==> config.mk <==
export PLATFORM = ihp-sg13g2
export DESIGN_NAME = code_lock_param
export DESIGN_NICKNAME = d
export VERILOG_FILES = /design/src/rtl/code_lock_pkg.sv /design/src/rtl/code_lock_param_hex7seg_dec.sv /design/src/rtl/code_lock_param.sv
export SDC_FILE = /design/constraint.sdc
export NUM_CORES = 1
export LEC_CHECK = 0
export BUFFER_PORTS_ARGS = -buffer_cell sg13g2_buf_2
export CAP_MARGIN = 10
export CELL_PAD_IN_SITES_DETAIL_PLACEMENT = 1
export CELL_PAD_IN_SITES_GLOBAL_PLACEMENT = 1
export CORE_MARGIN = 24
export CORE_UTILIZATION = 44
export CTS_CLUSTER_SIZE = 8
export DETAILED_ROUTE_END_ITERATION = 8
export PLACE_DENSITY = 0.89
export SYNTH_ARGS = -nofsm -noshare
export SYNTH_HDL_FRONTEND = slang
export SYNTH_HIERARCHICAL = 1
export SYNTH_SLANG_ARGS = --single-unit
==> constraint.sdc <==
create_clock -name clk -period 1.5 [get_ports clk]
set_clock_uncertainty 0.15 [all_clocks]
set_input_delay 0.225 -clock clk [delete_from_list [all_inputs] [get_ports clk]]
set_output_delay 0.225 -clock clk [all_outputs]
set_load 0.01 [all_outputs]
==> src/rtl/code_lock_pkg.sv <==
// Shared types and constants for the parametrised code lock.
package code_lock_pkg;

  typedef enum logic [1:0] {
    ST_ENTRY,
    ST_OPEN,
    ST_PROG,
    ST_LOCKED
  } state_t;

  // Active-low segment patterns, bit order {A,B,C,D,E,F,G}
  localparam logic [6:0] SEG_S     = 7'b0100100;
  localparam logic [6:0] SEG_P     = 7'b0011000;
  localparam logic [6:0] SEG_F     = 7'b0111000;
  localparam logic [6:0] SEG_BLANK = 7'b1111111;

  // LSB position of digit slot idx; slot 0 occupies the MSBs of the code register
  function automatic int unsigned slot_lsb(input int unsigned idx,
                                           input int unsigned code_len,
                                           input int unsigned digit_w);
    return (code_len - 1 - idx) * digit_w;
  endfunction

endpackage

==> src/rtl/code_lock_param_hex7seg_dec.sv <==
// Combinational 4-bit to active-low 7-segment hex decoder, output {A,B,C,D,E,F,G}.
module hex7seg_dec (
  input  logic [3:0] i_hex,
  output logic [6:0] o_seg
);

  always_comb begin
    o_seg = 7'b1111111;
    case (i_hex)
      4'h0: o_seg = 7'b0000001;
      4'h1: o_seg = 7'b1001111;
      4'h2: o_seg = 7'b0010010;
      4'h3: o_seg = 7'b0000110;
      4'h4: o_seg = 7'b1001100;
      4'h5: o_seg = 7'b0100100;
      4'h6: o_seg = 7'b0100000;
      4'h7: o_seg = 7'b0001111;
      4'h8: o_seg = 7'b0000000;
      4'h9: o_seg = 7'b0000100;
      4'hA: o_seg = 7'b0001000;
      4'hB: o_seg = 7'b1100000;
      4'hC: o_seg = 7'b0110001;
      4'hD: o_seg = 7'b1000010;
      4'hE: o_seg = 7'b0110000;
      4'hF: o_seg = 7'b0111000;
      default: o_seg = 7'b1111111;
    endcase
  end

endmodule

==> src/rtl/code_lock_param.sv <==
// Parametrised sequential code lock with reprogrammable code, error tolerance,
// timed or permanent lockout, and a registered active-low 7-segment display.
module code_lock_param
  import code_lock_pkg::*;
#(
  parameter int unsigned DIGIT_W     = 4,
  parameter int unsigned CODE_LEN    = 6,
  parameter int unsigned MAX_ERRORS  = 1,
  parameter int unsigned LOCKOUT_CYC = 0,
  parameter logic [DIGIT_W*CODE_LEN-1:0] DEFAULT_CODE = 24'h590981
) (
  input  logic                                  clk,
  input  logic                                  reset,
  input  logic                                  insere,
  input  logic                                  prog,
  input  logic [DIGIT_W:1]                      numero,
  output logic                                  LED,
  output logic                                  aberto,
  output logic                                  bloqueado,
  output logic [$clog2(MAX_ERRORS+2)-1:0]       err_cnt,
  output logic                                  A,
  output logic                                  B,
  output logic                                  C,
  output logic                                  D,
  output logic                                  E,
  output logic                                  F,
  output logic                                  G
);

  localparam int unsigned IDX_W  = $clog2(CODE_LEN);
  localparam int unsigned ERR_W  = $clog2(MAX_ERRORS + 2);
  localparam int unsigned CNT_W  = (LOCKOUT_CYC == 0) ? 1 : $clog2(LOCKOUT_CYC + 1);
  localparam int unsigned CODE_W = DIGIT_W * CODE_LEN;

  state_t              r_state, w_state_n;
  logic [IDX_W-1:0]    r_idx, w_idx_n;
  logic [CODE_W-1:0]   r_code, w_code_n;
  logic [ERR_W-1:0]    r_err, w_err_n;
  logic [CNT_W-1:0]    r_cnt, w_cnt_n;
  logic                r_insere_q;
  logic                r_led, r_aberto, r_bloq;
  logic [6:0]          r_seg, w_seg_n;
  logic                w_accept;
  logic [DIGIT_W-1:0]  w_cur_digit;
  logic [3:0]          w_hex_in;
  logic [6:0]          w_hex_seg;

  assign w_accept = insere & ~r_insere_q;
  assign w_hex_in = 4'(numero);

  hex7seg_dec u_hex (
    .i_hex (w_hex_in),
    .o_seg (w_hex_seg)
  );

  always_comb begin
    w_state_n   = r_state;
    w_idx_n     = r_idx;
    w_code_n    = r_code;
    w_err_n     = r_err;
    w_cnt_n     = r_cnt;
    w_seg_n     = SEG_BLANK;
    w_cur_digit = r_code[slot_lsb(int'(r_idx), CODE_LEN, DIGIT_W) +: DIGIT_W];

    case (r_state)
      ST_ENTRY: begin
        if (w_accept) begin
          if (numero == w_cur_digit) begin
            if (r_idx == IDX_W'(CODE_LEN - 1)) begin
              w_state_n = ST_OPEN;
              w_idx_n   = '0;
            end else begin
              w_idx_n = r_idx + 1'b1;
            end
          end else begin
            // r_err never exceeds MAX_ERRORS while in ENTRY, so +1 cannot pass saturation
            w_err_n = r_err + 1'b1;
            if (r_err >= ERR_W'(MAX_ERRORS)) begin
              w_state_n = ST_LOCKED;
              w_cnt_n   = CNT_W'(LOCKOUT_CYC);
            end
          end
        end
      end
      ST_OPEN: begin
        if (w_accept) begin
          w_idx_n = '0;
          if (prog) begin
            w_state_n = ST_PROG;
          end else begin
            w_state_n = ST_ENTRY;
            w_err_n   = '0;
          end
        end
      end
      ST_PROG: begin
        if (w_accept) begin
          w_code_n[slot_lsb(int'(r_idx), CODE_LEN, DIGIT_W) +: DIGIT_W] = numero;
          if (r_idx == IDX_W'(CODE_LEN - 1)) begin
            w_state_n = ST_ENTRY;
            w_idx_n   = '0;
            w_err_n   = '0;
          end else begin
            w_idx_n = r_idx + 1'b1;
          end
        end
      end
      ST_LOCKED: begin
        if (LOCKOUT_CYC != 0) begin
          if (r_cnt == CNT_W'(1)) begin
            w_state_n = ST_ENTRY;
            w_idx_n   = '0;
            w_err_n   = '0;
            w_cnt_n   = '0;
          end else begin
            w_cnt_n = r_cnt - 1'b1;
          end
        end
      end
      default: w_state_n = ST_ENTRY;
    endcase

    case (w_state_n)
      ST_ENTRY, ST_PROG: w_seg_n = w_hex_seg;
      ST_OPEN:           w_seg_n = (w_err_n == '0) ? SEG_S : SEG_P;
      ST_LOCKED:         w_seg_n = SEG_F;
      default:           w_seg_n = SEG_BLANK;
    endcase
  end

  always_ff @(posedge clk) begin
    if (reset) begin
      r_state    <= ST_ENTRY;
      r_idx      <= '0;
      r_code     <= DEFAULT_CODE;
      r_err      <= '0;
      r_cnt      <= '0;
      r_insere_q <= 1'b0;
      r_led      <= 1'b0;
      r_aberto   <= 1'b0;
      r_bloq     <= 1'b0;
      r_seg      <= SEG_BLANK;
    end else begin
      r_state    <= w_state_n;
      r_idx      <= w_idx_n;
      r_code     <= w_code_n;
      r_err      <= w_err_n;
      r_cnt      <= w_cnt_n;
      r_insere_q <= insere;
      r_led      <= (w_err_n != '0);
      r_aberto   <= (w_state_n == ST_OPEN);
      r_bloq     <= (w_state_n == ST_LOCKED);
      r_seg      <= w_seg_n;
    end
  end

  assign LED       = r_led;
  assign aberto    = r_aberto;
  assign bloqueado = r_bloq;
  assign err_cnt   = r_err;
  assign {A, B, C, D, E, F, G} = r_seg;

endmodule

==> run_summary.xml, run 1 <==
<?xml version="1.0" encoding="UTF-8"?>
<metrics>
  <group name="critical_path">
    <metric name="chain_of_cells_forming_the_critical_path" unit="">buf_2 -&gt; inv_1 -&gt; buf_8 -&gt; and3_1 -&gt; o21ai_1 -&gt; a22oi_1 -&gt; buf_1 -&gt; nand2_2 -&gt; a221oi_1 -&gt; buf_4 -&gt; a21oi_2 -&gt; o21ai_1</metric>
    <metric name="worstPathArrival" unit="ns">1.77</metric>
    <metric name="endpoint_kind" unit="">flip-flop</metric>
    <metric name="timing.critical_path.from" unit="">r_idx[1]$_SDFFE_PP0P_</metric>
    <metric name="timing.critical_path.required" unit="ns">1.44</metric>
    <metric name="crit_path_max_fanout" unit="">8</metric>
    <metric name="count_of_buffering_cells_on_the_critical_path_with_inverters_included" unit="">5</metric>
    <metric name="crit-reg2reg-launch" unit="">r_idx[1]$_SDFFE_PP0P_</metric>
    <metric name="timing.critical_path.slowest_stage_cell" unit="">sg13g2_dfrbpq_2</metric>
    <metric name="critical-path-max-stage-delay" unit="ns">0.20</metric>
    <metric name="cp_common_cell" unit="">sg13g2_o21ai_1</metric>
    <metric name="timing.critical_path.from_type" unit="">flip-flop</metric>
    <metric name="worst_path_dominant_cell_family" unit="">buffers and inverters</metric>
    <metric name="critPathKind" unit="">reg2reg</metric>
  </group>
  <group name="timing">
    <metric name="fmax" unit="MHz">548</metric>
    <metric name="setup_tns" unit="ns">-4.20</metric>
    <metric name="final_hold_viol_count" unit="">0</metric>
    <metric name="max_slew_violation_count" unit="">0</metric>
    <metric name="max-slew-margin-rel" unit="%">88.7</metric>
    <metric name="shortest_clock_period_the_worst_path_allows_after_layout" unit="ns">1.82</metric>
    <metric name="setup_viol" unit="">17</metric>
    <metric name="min_period_over_period" unit="%">122</metric>
    <metric name="rsz0062_at_grt" unit="">yes</metric>
    <metric name="number_of_max_fanout_violations_in_the_final_report" unit="">0</metric>
    <metric name="tightestPinTransition" unit="ns">0.284</metric>
    <metric name="finalWorstSetupSlack" unit="ns">-0.324</metric>
  </group>
  <group name="clock_network">
    <metric name="clockRootBuffer" unit="">sg13g2_buf_4</metric>
    <metric name="cts-buffers-inserted" unit="">9</metric>
    <metric name="clock_latency" unit="ns">0.23</metric>
    <metric name="max_root_sink_buffers" unit="">2</metric>
    <metric name="ctsHtreeMaxLevel" unit="">3</metric>
    <metric name="tritoncts" unit="">done</metric>
    <metric name="cts_sinks" unit="">42</metric>
    <metric name="clk_pin_slew_worst_setup_hold_paths" unit="ns">0.04</metric>
  </group>
  <group name="power">
    <metric name="share_clk_of_total_power" unit="%">20.4</metric>
    <metric name="switchingPower" unit="mW">0.514</metric>
    <metric name="power.static_leakage" unit="nW">243</metric>
    <metric name="power.density" unit="nW/um^2">421</metric>
    <metric name="report.power.total" unit="mW">2.45</metric>
    <metric name="netSwitchingFraction" unit="%">21.0</metric>
    <metric name="p_int" unit="mW">1.93</metric>
    <metric name="pwr-share-seq" unit="%">63.1</metric>
    <metric name="vdd.ir_drop.worst" unit="mV">4.92</metric>
    <metric name="pwr-share-comb" unit="%">16.4</metric>
  </group>
  <group name="synthesis">
    <metric name="post_synth_inst_count" unit="">289</metric>
    <metric name="postSynthAreaPerCell" unit="sq um">16.1</metric>
    <metric name="ys_seq_elements" unit="">42</metric>
    <metric name="synth.cell_area" unit="sq um">4650</metric>
    <metric name="yosys_warnings" unit="">4</metric>
    <metric name="synth.yosys.seq_area_share" unit="%">44.3</metric>
    <metric name="top_flip_flop_cell_by_instance_count_after_synthesis" unit="">sg13g2_dfrbpq_1</metric>
    <metric name="synth_cell_types" unit="">30</metric>
  </group>
  <group name="min_path">
    <metric name="min_from" unit="">numero[4]</metric>
    <metric name="worstHoldPathType" unit="">in2reg</metric>
  </group>
  <group name="drt">
    <metric name="drc" unit="">0</metric>
    <metric name="via_count" unit="">2491</metric>
    <metric name="detail_route.iter0.violations" unit="">247</metric>
    <metric name="drt-pass1-iter-count" unit="">4</metric>
    <metric name="wl" unit="microns">11000</metric>
    <metric name="postRouteAntennaNets" unit="">0</metric>
    <metric name="routedWlPerCell" unit="microns">25.6</metric>
    <metric name="vias_per_cell" unit="">5.81</metric>
  </group>
  <group name="finish">
    <metric name="layout-drive-gt1-share" unit="%">16.3</metric>
    <metric name="design.final.nets" unit="">433</metric>
    <metric name="antenna-diode-count" unit="">0</metric>
    <metric name="syn_to_final_growth" unit="%">25.0</metric>
    <metric name="nFillCells" unit="">729</metric>
    <metric name="fin_util" unit="%">57.6</metric>
  </group>
  <group name="placement">
    <metric name="buffer_ports.inserted" unit="">19</metric>
    <metric name="detailedPlacementHpwl" unit="microns">7730</metric>
    <metric name="gp_congestion" unit="">0.486</metric>
  </group>
  <group name="floorplanning">
    <metric name="placement_rows" unit="">26</metric>
    <metric name="die_outline_area" unit="sq um">22700</metric>
    <metric name="fp.dieW" unit="microns">151</metric>
    <metric name="ios" unit="">20</metric>
    <metric name="core_region_area" unit="sq um">10100</metric>
    <metric name="overall_die_height" unit="microns">151</metric>
    <metric name="well_tap_count" unit="">0</metric>
    <metric name="floorplan.initialDensity" unit="%">46.0</metric>
  </group>
  <group name="global_route">
    <metric name="vias_in_the_first_global_route" unit="">2533</metric>
    <metric name="grt_usage" unit="%">6.41</metric>
    <metric name="total_grt_overflow" unit="">0</metric>
    <metric name="grt_max_degree" unit="">9</metric>
    <metric name="grt_pass1_wl" unit="microns">16300</metric>
    <metric name="antenna_found_initial" unit="">0</metric>
  </group>
  <group name="outcome">
    <metric name="outcome" unit="">finished, violations left</metric>
    <metric name="violated_checks" unit="">setup timing</metric>
  </group>
  <group name="flow_run">
    <metric name="drv.max_cap_violation_count" unit="">0</metric>
  </group>
</metrics>
## worst min-delay path, delay by kind of cell
kind,cells,cell delay [ns]
AND/OR/NAND/NOR,1,0.04
AO/OA/AOI/OAI,1,0.05
buffers and inverters,2,0.19
## worst paths after layout
check                                 to  slack, ns  cells past startpoint
setup reg to reg     r_seg[2]$_SDFF_PP1_      -0.32                     12
hold reg to reg   r_code[5]$_SDFFE_PP0P_       0.16                      2
setup / recovery     r_seg[2]$_SDFF_PP1_      -0.32                     12
hold / removal    r_code[3]$_SDFFE_PP0P_       0.16                      4
## metrics by stage
stage | area (sq um) | cells | worst slack, ns | hold slack, ns
2_1_floorplan | 4960 | 330 | -0.0329 | 0.129
3_3_place_gp | 5400 | 399 | -0.132 | 0.144
3_5_place_dp | 5400 | 399 | -0.257 | 0.149
4_1_cts | 5680 | 419 | -0.193 | 0.145
5_1_grt | 5810 | 429 | -0.401 | 0.139
6_report | 5810 | 429 | -0.324 | 0.159
## synthesized netlist by cell type, types with 9 or more instances
library cell | number | area share [%]
sg13g2_o21ai_1 | 19 | 3.7
sg13g2_dfrbpq_1 | 42 | 44
sg13g2_or2_1 | 11 | 2.1
sg13g2_a22oi_1 | 11 | 2.6
sg13g2_nand3_1 | 12 | 2.3
sg13g2_nor2b_1 | 12 | 2.3
sg13g2_mux2_1 | 22 | 8.6
sg13g2_buf_1 | 9 | 1.4
sg13g2_nand2_1 | 27 | 4.2
sg13g2_nand2b_1 | 17 | 3.3
sg13g2_a21oi_1 | 31 | 6.1
sg13g2_nor2_1 | 15 | 2.3
## layer usage
metal | vias up | wire length [microns] | GRT usage (%)
Metal2 | 1149 | 6140 | 17.3
Metal3 | 81 | 4140 | 9.08
Metal4 | 0 | 701 | 0.309
Metal5 | - | 0 | 0
Metal1 | 1261 | - | -
## cells by family after synthesis
kind of cell	count (synthesis)	synth area share [%]
DFF	42	44.3
buffers and inverters	27	6.95
xor gates and xnor gates	9	2.81
other	1	0.156
and+or+nand+nor	117	22.0
muxes	22	8.59
AOI/OAI and AO/OA	71	15.3
## state kept, by name, indices dropped and copies added, names as in the netlist
signal and count:
r_idx 3, r_seg 7, r_code 24, bloqueado 1, err_cnt 2, LED 1
r_insere_q 1, aberto 1, r_state 2
## what timing repair did
item	in CTS	in global routing
hold endpoints to repair	2	0
resized for setup	13	12
setup buffers	6	13
hold buffers	2	0
pin swaps	6	9
setup endpoints to repair	20	28
## placed cells by master (no fill, tap or decap), types with 8 or more instances in the layout
cell type	instances
sg13g2_xnor2_1	8
sg13g2_a21oi_2	8
sg13g2_a21oi_1	25
sg13g2_o21ai_1	19
sg13g2_nand2_1	25
sg13g2_dfrbpq_1	40
sg13g2_tiehi	42
sg13g2_nand2b_1	17
sg13g2_buf_2	31
sg13g2_nand3_1	12
sg13g2_a22oi_1	11
sg13g2_nor2b_1	9
sg13g2_or2_1	11
sg13g2_buf_1	64
sg13g2_mux2_1	22
sg13g2_buf_4	11
sg13g2_nor2_1	12
sg13g2_inv_1	14
## layout make-up
type | count | area [sq um] | share of cell area, %
clock buffers | 9 | 131 | 2.25
clock inverters | 6 | 32.7 | 0.562
inverters | 8 | 43.5 | 0.749
multi-input cells | 219 | 2340 | 40.2
flip-flops and latches | 42 | 2060 | 35.5
tie cells | 42 | 305 | 5.25
repair buffers | 103 | 902 | 15.5
## power groups by stage
stage | Clock, mW | Sequential, mW | Combinational [mW]
5_1_grt | 0.571 | 1.55 | 0.441
6_report | 0.501 | 1.55 | 0.403
4_1_cts | 0.513 | 1.54 | 0.365
3_3_place_gp | 0 | 1.56 | 0.332
3_5_place_dp | 0 | 1.56 | 0.348
2_1_floorplan | 0 | 1.57 | 0.227
(Power assumes the default switching activity.)
==> run 2, diff against run 1 <==
--- a/config.mk
+++ b/config.mk
@@ -14,6 +14,7 @@
 export CTS_CLUSTER_SIZE = 8
 export DETAILED_ROUTE_END_ITERATION = 8
 export PLACE_DENSITY = 0.89
+export SETUP_SLACK_MARGIN = 0.3
 export SYNTH_ARGS = -nofsm -noshare
 export SYNTH_HDL_FRONTEND = slang
 export SYNTH_HIERARCHICAL = 1
==> run 2 against run 1 <==
Against the previous run: the run still ends with setup timing unresolved; critical path depth fell by 1; die area did not move; clock-buffer cell count unchanged; final cell count increased by 0.47%; first-iteration DRC count grew 37%; sequential power about the same; combinational power grew 7.9%; routed wire length is 21% higher; hold slack worse by 0.11 ns; worst setup slack worse by 0.030 ns; register-to-register slack lost 0.03 ns; power increased by 2.8%; critical path type unchanged; critical endpoint unchanged.
==> run_summary.xml, run 2 (synthesis results as in run 1) <==
<?xml version="1.0" encoding="UTF-8"?>
<metrics>
  <group name="floorplanning">
    <metric name="floorplan.initialDensity" unit="%">46.0</metric>
    <metric name="die_outline_area" unit="sq um">22700</metric>
    <metric name="well_tap_count" unit="">0</metric>
    <metric name="ios" unit="">20</metric>
    <metric name="fp.dieW" unit="microns">151</metric>
    <metric name="placement_rows" unit="">26</metric>
    <metric name="overall_die_height" unit="microns">151</metric>
    <metric name="core_region_area" unit="sq um">10100</metric>
  </group>
  <group name="timing">
    <metric name="shortest_clock_period_the_worst_path_allows_after_layout" unit="ns">1.85</metric>
    <metric name="hold_ws" unit="ns">0.0525</metric>
    <metric name="tightestPinTransition" unit="ns">0.252</metric>
    <metric name="min_period_over_period" unit="%">124</metric>
    <metric name="setup_tns" unit="ns">-4.55</metric>
    <metric name="fmax" unit="MHz">539</metric>
    <metric name="final_hold_viol_count" unit="">0</metric>
    <metric name="finalWorstSetupSlack" unit="ns">-0.355</metric>
    <metric name="setup_viol" unit="">21</metric>
    <metric name="number_of_max_fanout_violations_in_the_final_report" unit="">0</metric>
    <metric name="max_slew_violation_count" unit="">0</metric>
    <metric name="rsz0062_at_grt" unit="">yes</metric>
    <metric name="max-slew-margin-rel" unit="%">90.0</metric>
  </group>
  <group name="finish">
    <metric name="fin_util" unit="%">59.8</metric>
    <metric name="nFillCells" unit="">703</metric>
    <metric name="final_area" unit="sq um">6040</metric>
    <metric name="largest_register_ffs" unit="">24</metric>
    <metric name="layout-drive-gt1-share" unit="%">24.8</metric>
    <metric name="ff_latch_area" unit="sq um">2060</metric>
    <metric name="largest_register" unit="">r_code</metric>
    <metric name="multi_input_area" unit="sq um">2450</metric>
    <metric name="antenna-diode-count" unit="">0</metric>
    <metric name="final_common_cell" unit="">sg13g2_buf_1</metric>
    <metric name="design.final.nets" unit="">435</metric>
    <metric name="syn_to_final_growth" unit="%">29.9</metric>
    <metric name="top_regs" unit="">r_code x24, r_seg x7, r_idx x3</metric>
    <metric name="most-common-layout-cells" unit="">sg13g2_buf_1 (59), sg13g2_tiehi (42), sg13g2_dfrbpq_1 (38)</metric>
  </group>
  <group name="drt">
    <metric name="drc" unit="">0</metric>
    <metric name="wl" unit="microns">13300</metric>
    <metric name="metal4_wirelength" unit="microns">1200</metric>
    <metric name="metal3_length" unit="microns">4850</metric>
    <metric name="postRouteAntennaNets" unit="">0</metric>
    <metric name="drt-pass1-iter-count" unit="">4</metric>
    <metric name="top_layer" unit="">Metal4</metric>
    <metric name="detail_route.iter0.violations" unit="">338</metric>
    <metric name="via_count" unit="">2686</metric>
    <metric name="metal2_length" unit="microns">7210</metric>
    <metric name="vias_per_cell" unit="">6.23</metric>
    <metric name="routedWlPerCell" unit="microns">30.8</metric>
  </group>
  <group name="power">
    <metric name="power.static_leakage" unit="nW">235</metric>
    <metric name="vdd.ir_drop.worst" unit="mV">3.18</metric>
    <metric name="power.density" unit="nW/um^2">417</metric>
    <metric name="report.power.total" unit="mW">2.52</metric>
  </group>
  <group name="critical_path">
    <metric name="count_of_buffering_cells_on_the_critical_path_with_inverters_included" unit="">4</metric>
    <metric name="worstPathArrival" unit="ns">1.82</metric>
    <metric name="endpoint_kind" unit="">flip-flop</metric>
    <metric name="cp_common_cell" unit="">sg13g2_buf_1</metric>
    <metric name="critical-path-max-stage-delay" unit="ns">0.21</metric>
    <metric name="timing.critical_path.required" unit="ns">1.46</metric>
    <metric name="crit_path_max_fanout" unit="">8</metric>
    <metric name="setup.reg_to_reg.worst_slack" unit="ns">-0.35</metric>
    <metric name="critPathKind" unit="">reg2reg</metric>
    <metric name="timing.critical_path.slowest_stage_cell" unit="">sg13g2_dfrbpq_2</metric>
    <metric name="chain_of_cells_forming_the_critical_path" unit="">buf_8 -&gt; mux2_1 -&gt; xnor2_1 -&gt; a22oi_1 -&gt; a22oi_1 -&gt; buf_1 -&gt; buf_1 -&gt; nand3_1 -&gt; buf_1 -&gt; and2_1 -&gt; o21ai_1</metric>
    <metric name="timing.critical_path.from_type" unit="">flip-flop</metric>
    <metric name="worst_path_dominant_cell_family" unit="">buffers and inverters</metric>
  </group>
  <group name="clock_network">
    <metric name="clockRootBuffer" unit="">sg13g2_buf_4</metric>
    <metric name="cts-buffers-inserted" unit="">9</metric>
    <metric name="cts_sinks" unit="">42</metric>
    <metric name="ctsHtreeMaxLevel" unit="">3</metric>
    <metric name="tritoncts" unit="">done</metric>
    <metric name="clock_latency" unit="ns">0.25</metric>
    <metric name="clk_pin_slew_worst_setup_hold_paths" unit="ns">0.05</metric>
    <metric name="max_root_sink_buffers" unit="">2</metric>
  </group>
  <group name="global_route">
    <metric name="antenna_found_initial" unit="">0</metric>
    <metric name="grt_max_degree" unit="">9</metric>
    <metric name="grt_usage" unit="%">7.46</metric>
    <metric name="vias_in_the_first_global_route" unit="">2638</metric>
    <metric name="grt_pass1_wl" unit="microns">18500</metric>
    <metric name="total_grt_overflow" unit="">0</metric>
  </group>
  <group name="placement">
    <metric name="gp_congestion" unit="">0.479</metric>
    <metric name="buffer_ports.inserted" unit="">19</metric>
    <metric name="placed_cell_area" unit="sq um">5300</metric>
    <metric name="detailedPlacementHpwl" unit="microns">7460</metric>
  </group>
  <group name="outcome">
    <metric name="violated_checks" unit="">setup timing</metric>
    <metric name="outcome" unit="">finished, violations left</metric>
  </group>
  <group name="min_path">
    <metric name="worstHoldPathType" unit="">in2reg</metric>
  </group>
  <group name="flow_run">
    <metric name="drv.max_cap_violation_count" unit="">0</metric>
  </group>
</metrics>
run 2: cell count changes in the layout (fill, tap and decap cells not counted), sizes merged:
cell	before	now
buf	110	113
dlygate4sd3	2	1
run 2: layout make-up:
| type | count | area share [%] |
|---|---|---|
| Multi-Input combinational cell | 219 | 40.6 |
| Sequential cell | 42 | 34.2 |
| Timing Repair Buffer | 105 | 16.7 |
| Tie cell | 42 | 5.05 |
| Clock buffer | 9 | 2.16 |
| Inverter | 8 | 0.781 |
| Clock inverter | 6 | 0.541 |
run 2: repair_timing:
action / in CTS / in global routing
hold endpoints to repair: 1 / 0
setup buffers: 24 / 7
gates cloned: 0 / 0
pin swaps: 15 / 24
hold buffers: 1 / 0
gates resized for setup: 23 / 48
endpoints found under the setup margin: 41 / 41
run 2: report_power, final:
part | switching, mW | internal [mW]
Sequential | 0.0238 | 1.53
Clock | 0.299 | 0.233
Combinational | 0.250 | 0.186
Total | 0.572 | 1.95
run 2: final timing paths:
kind | to | from | depth (start not counted)
worst min-delay path | r_state[1]$_SDFF_PP0_ | reset | 2
worst min register to register | r_code[18]$_SDFFE_PP0P_ | r_code[18]$_SDFFE_PP0P_ | 2
worst max-delay path | r_seg[2]$_SDFF_PP1_ | r_idx[1]$_SDFFE_PP0P_ | 11
worst max register to register | r_seg[2]$_SDFF_PP1_ | r_idx[1]$_SDFFE_PP0P_ | 11
run 2: stage by stage:
| stage | setup WS (ns) | instances |
|---|---|---|
| after floorplan | -0.0329 | 330 |
| after global placement | -0.120 | 384 |
| after detailed placement | -0.217 | 384 |
| after CTS | -0.198 | 424 |
| after global routing | -0.491 | 431 |
| final | -0.355 | 431 |
run 2: metal layers:
layer / vias to the layer above / global-route usage (%)
Metal4: 0 / 0.412
Metal5: - / 0
Metal2: 1271 / 21.0
Metal1: 1263 / -
Metal3: 152 / 9.81
==> run 3, diff against run 2 <==
--- a/config.mk
+++ b/config.mk
@@ -5,15 +5,16 @@
 export SDC_FILE = /design/constraint.sdc
 export NUM_CORES = 1
 export LEC_CHECK = 0
+export ABC_AREA = 1
 export BUFFER_PORTS_ARGS = -buffer_cell sg13g2_buf_2
 export CAP_MARGIN = 10
 export CELL_PAD_IN_SITES_DETAIL_PLACEMENT = 1
 export CELL_PAD_IN_SITES_GLOBAL_PLACEMENT = 1
 export CORE_MARGIN = 24
-export CORE_UTILIZATION = 44
+export CORE_UTILIZATION = 42
 export CTS_CLUSTER_SIZE = 8
 export DETAILED_ROUTE_END_ITERATION = 8
-export PLACE_DENSITY = 0.89
+export PLACE_DENSITY = 0.88
 export SETUP_SLACK_MARGIN = 0.3
 export SYNTH_ARGS = -nofsm -noshare
 export SYNTH_HDL_FRONTEND = slang
==> run 3 against run 2 <==
Against the previous run: the run still ends with setup timing unresolved; maximum frequency fell by 0.63%; largest power group unchanged; critical path type unchanged; sequential cell count did not move; sequential power barely moved; via count rose by 1.9%; synthesized area fell by 7.9%; sequential share of layout area rose by 0.76 points; critical endpoint is now r_seg[3]$_SDFF_PP1_; core utilization fell by 0.18 points.
==> run_summary.xml, run 3 <==
<?xml version="1.0" encoding="UTF-8"?>
<metrics>
  <group name="outcome">
    <metric name="outcome" unit="">finished, violations left</metric>
    <metric name="violated_checks" unit="">setup timing</metric>
  </group>
  <group name="synthesis">
    <metric name="ys_seq_elements" unit="">42</metric>
    <metric name="postSynthAreaPerCell" unit="sq um">13.9</metric>
    <metric name="post_synth_inst_count" unit="">309</metric>
    <metric name="synthTopCellsByArea" unit="">sg13g2_dfrbpq_1 (48%), sg13g2_nand2_1 (10%), sg13g2_a21oi_1 (7.2%), sg13g2_o21ai_1 (6.1%), sg13g2_nor2_1 (4.9%)</metric>
    <metric name="synth.yosys.seq_area_share" unit="%">48.1</metric>
    <metric name="synth_cell_types" unit="">24</metric>
    <metric name="synth.cell_area" unit="sq um">4280</metric>
    <metric name="synthMostInstantiatedCell" unit="">sg13g2_nand2_1</metric>
    <metric name="synth_largest_type_area_fraction" unit="%">48.1</metric>
    <metric name="top_flip_flop_cell_by_instance_count_after_synthesis" unit="">sg13g2_dfrbpq_1</metric>
    <metric name="synth_area_leader_cell" unit="">sg13g2_dfrbpq_1</metric>
    <metric name="yosys_warnings" unit="">4</metric>
    <metric name="ys_top_cells_by_count" unit="">sg13g2_nand2_1 (61), sg13g2_dfrbpq_1 (42), sg13g2_a21oi_1 (34), sg13g2_inv_1 (34)</metric>
  </group>
  <group name="floorplanning">
    <metric name="die_outline_area" unit="sq um">22200</metric>
    <metric name="core_region_area" unit="sq um">9910</metric>
    <metric name="overall_die_height" unit="microns">149</metric>
    <metric name="fp.dieW" unit="microns">149</metric>
    <metric name="well_tap_count" unit="">0</metric>
    <metric name="placement_rows" unit="">26</metric>
    <metric name="ios" unit="">20</metric>
    <metric name="floorplan.initialDensity" unit="%">43.2</metric>
  </group>
  <group name="critical_path">
    <metric name="worstPathArrival" unit="ns">1.83</metric>
    <metric name="endpoint_kind" unit="">flip-flop</metric>
    <metric name="cp_common_cell" unit="">sg13g2_nand2_2</metric>
    <metric name="crit_path_max_fanout" unit="">6</metric>
    <metric name="chain_of_cells_forming_the_critical_path" unit="">buf_8 -&gt; nand2_1 -&gt; nand2_1 -&gt; nor2b_1 -&gt; nor2_2 -&gt; nand3_1 -&gt; nand2_2 -&gt; nand2_2 -&gt; nor2b_2 -&gt; nand2_2 -&gt; nand2_2 -&gt; buf_1 -&gt; o21ai_1 -&gt; nand2_2 -&gt; nand3_1 -&gt; nand2_1 -&gt; nand2_1</metric>
    <metric name="timing.critical_path.slowest_stage_cell" unit="">sg13g2_dfrbpq_2</metric>
    <metric name="timing.critical_path.required" unit="ns">1.47</metric>
    <metric name="critPathKind" unit="">reg2reg</metric>
    <metric name="critical-path-max-stage-delay" unit="ns">0.25</metric>
    <metric name="timing.critical_path.from_type" unit="">flip-flop</metric>
  </group>
  <group name="clock_network">
    <metric name="cts-buffers-inserted" unit="">9</metric>
    <metric name="tritoncts" unit="">done</metric>
    <metric name="ctsHtreeMaxLevel" unit="">3</metric>
    <metric name="max_root_sink_buffers" unit="">2</metric>
    <metric name="cts_sinks" unit="">42</metric>
    <metric name="clockRootBuffer" unit="">sg13g2_buf_4</metric>
    <metric name="clock_latency" unit="ns">0.24</metric>
    <metric name="clk_pin_slew_worst_setup_hold_paths" unit="ns">0.05</metric>
  </group>
  <group name="placement">
    <metric name="buffer_ports.inserted" unit="">19</metric>
    <metric name="placed_cells" unit="">409</metric>
    <metric name="dp_slack" unit="ns">-0.272</metric>
    <metric name="detailedPlacementHpwl" unit="microns">7180</metric>
    <metric name="gp_congestion" unit="">0.515</metric>
    <metric name="placed_cell_area" unit="sq um">5070</metric>
  </group>
  <group name="drt">
    <metric name="drc" unit="">0</metric>
    <metric name="via_count" unit="">2738</metric>
    <metric name="routedWlPerCell" unit="microns">27.2</metric>
    <metric name="drt-pass1-iter-count" unit="">4</metric>
    <metric name="postRouteAntennaNets" unit="">0</metric>
    <metric name="vias_per_cell" unit="">5.94</metric>
    <metric name="detail_route.iter0.violations" unit="">196</metric>
    <metric name="wl" unit="microns">12500</metric>
  </group>
  <group name="power">
    <metric name="power.density" unit="nW/um^2">447</metric>
    <metric name="vdd.ir_drop.worst" unit="mV">7.05</metric>
    <metric name="power.static_leakage" unit="nW">223</metric>
    <metric name="report.power.total" unit="mW">2.64</metric>
  </group>
  <group name="timing">
    <metric name="fmax" unit="MHz">536</metric>
    <metric name="max_slew_violation_count" unit="">0</metric>
    <metric name="setup_tns" unit="ns">-5.68</metric>
    <metric name="max-slew-margin-rel" unit="%">91.0</metric>
    <metric name="setup_viol" unit="">21</metric>
    <metric name="rsz0062_at_grt" unit="">yes</metric>
    <metric name="min_period_over_period" unit="%">124</metric>
    <metric name="tightestPinTransition" unit="ns">0.225</metric>
    <metric name="shortest_clock_period_the_worst_path_allows_after_layout" unit="ns">1.87</metric>
    <metric name="final_hold_viol_count" unit="">0</metric>
    <metric name="number_of_max_fanout_violations_in_the_final_report" unit="">0</metric>
    <metric name="finalWorstSetupSlack" unit="ns">-0.366</metric>
  </group>
  <group name="global_route">
    <metric name="grt_pass1_wl" unit="microns">16200</metric>
    <metric name="groute.layer.metal2.usage" unit="%">18.1</metric>
    <metric name="grt_max_degree" unit="">9</metric>
    <metric name="globalRoutemetal4Util" unit="%">0.482</metric>
    <metric name="total_grt_overflow" unit="">0</metric>
    <metric name="grt_usage" unit="%">6.61</metric>
    <metric name="antenna_found_initial" unit="">0</metric>
    <metric name="layer_with_the_highest_usage_after_global_routing" unit="">Metal2</metric>
    <metric name="vias_in_the_first_global_route" unit="">2509</metric>
    <metric name="gr-usage-metal3" unit="%">8.97</metric>
  </group>
  <group name="finish">
    <metric name="most-common-layout-cells" unit="">sg13g2_buf_1 (58), sg13g2_tiehi (42), sg13g2_nand2_1 (41)</metric>
    <metric name="top_regs" unit="">r_code x24, r_seg x7, r_idx x3</metric>
    <metric name="antenna-diode-count" unit="">0</metric>
    <metric name="layout-drive-gt1-share" unit="%">28.6</metric>
    <metric name="largest_register_ffs" unit="">24</metric>
    <metric name="fin_cells" unit="">461</metric>
    <metric name="syn_to_final_growth" unit="%">38.1</metric>
    <metric name="final_common_cell" unit="">sg13g2_buf_1</metric>
    <metric name="nFillCells" unit="">730</metric>
    <metric name="design.final.nets" unit="">465</metric>
    <metric name="final_area" unit="sq um">5910</metric>
    <metric name="largest_register" unit="">r_code</metric>
  </group>
  <group name="min_path">
    <metric name="worstHoldPathType" unit="">in2reg</metric>
  </group>
  <group name="flow_run">
    <metric name="drv.max_cap_violation_count" unit="">0</metric>
  </group>
</metrics>
==> run 3: cell count changes in the layout (fill, tap and decap cells not counted), sizes merged, moves of 6 or more <==
| cell | change |
|---|---|
| nand2 | +40 |
| inv | +30 |
| mux2 | -22 |
| nor2 | +18 |
| nand2b | -14 |
| or2 | -11 |
| a22oi | -10 |
| o21ai | +10 |
| nand3 | +8 |
| xnor2 | -7 |
| and2 | -6 |
| and3 | -6 |
==> run 3: repair_timing <==
| action | 4_1_cts | 5_1_grt |
|---|---|---|
| setup buffers | 22 | 13 |
| pin swaps | 11 | 16 |
| hold endpoints to repair | 2 | 0 |
| endpoints found under the setup margin | 39 | 41 |
| hold buffers | 2 | 0 |
| gates resized for setup | 23 | 63 |
==> run 3: per-stage QoR <==
step / util, % / hold slack, ns
final: 59.7 / 0.0368
after global routing: 59.7 / 0.00963
after CTS: 55.6 / 0.000572
after detailed placement: 51.2 / 0.146
after global placement: 51.2 / 0.142
after floorplan: - / 0.119
==> run 3: logic make-up after synthesis <==
| logic type | synth area share, % |
|---|---|
| AO/OA/AOI/OAI | 16.1 |
| other | 0.170 |
| flip-flops | 48.1 |
| AND/OR/NAND/NOR | 28.1 |
| buffers and inverters | 7.21 |
| XOR/XNOR | 0.339 |
==> run 3: worst max-delay path: cells and delay by family, from the launching register on <==
kind	cells	cell delay (ns)
AND/OR/NAND/NOR	14	1.09
flip-flops	1	0.25
buffers and inverters	2	0.17
AO/OA/AOI/OAI	1	0.09
==> run 3: final timing paths <==
path	startpoint	endpoint	slack (ns)	cells after the start
worst min-delay path	reset	err_cnt[0]$_SDFF_PP0_	0.04	2
worst max register to register	r_idx[0]$_SDFFE_PP0P_	r_seg[3]$_SDFF_PP1_	-0.37	17
worst max-delay path	r_idx[0]$_SDFFE_PP0P_	r_seg[3]$_SDFF_PP1_	-0.37	17
worst min register to register	r_code[21]$_SDFFE_PP0P_	r_code[21]$_SDFFE_PP0P_	0.16	2
==> run 3: area by class of cell <==
cell class / instances / area (sq um) / area share, %
clock buffers: 9 / 131 / 2.21
clock inverters: 6 / 32.7 / 0.553
inverters: 38 / 258 / 4.36
multi-input cells: 220 / 2100 / 35.6
flip-flops and latches: 42 / 2060 / 34.9
tie cells: 42 / 305 / 5.16
repair buffers: 104 / 1010 / 17.2
==> run 3: report_power, final <==
group	switching, mW	internal, mW	total (mW)
combinational	0.329	0.229	0.558
sequential	0.0223	1.55	1.57
clock	0.281	0.233	0.514
==> run 3: per-layer routing <==
layer / share of wire [%] / vias up / wire, microns
Metal1: - / 1305 / -
Metal2: 55 / 1304 / 6950
Metal3: 37 / 127 / 4650
Metal4: 7.2 / 2 / 900
Metal5: 0.17 / - / 21
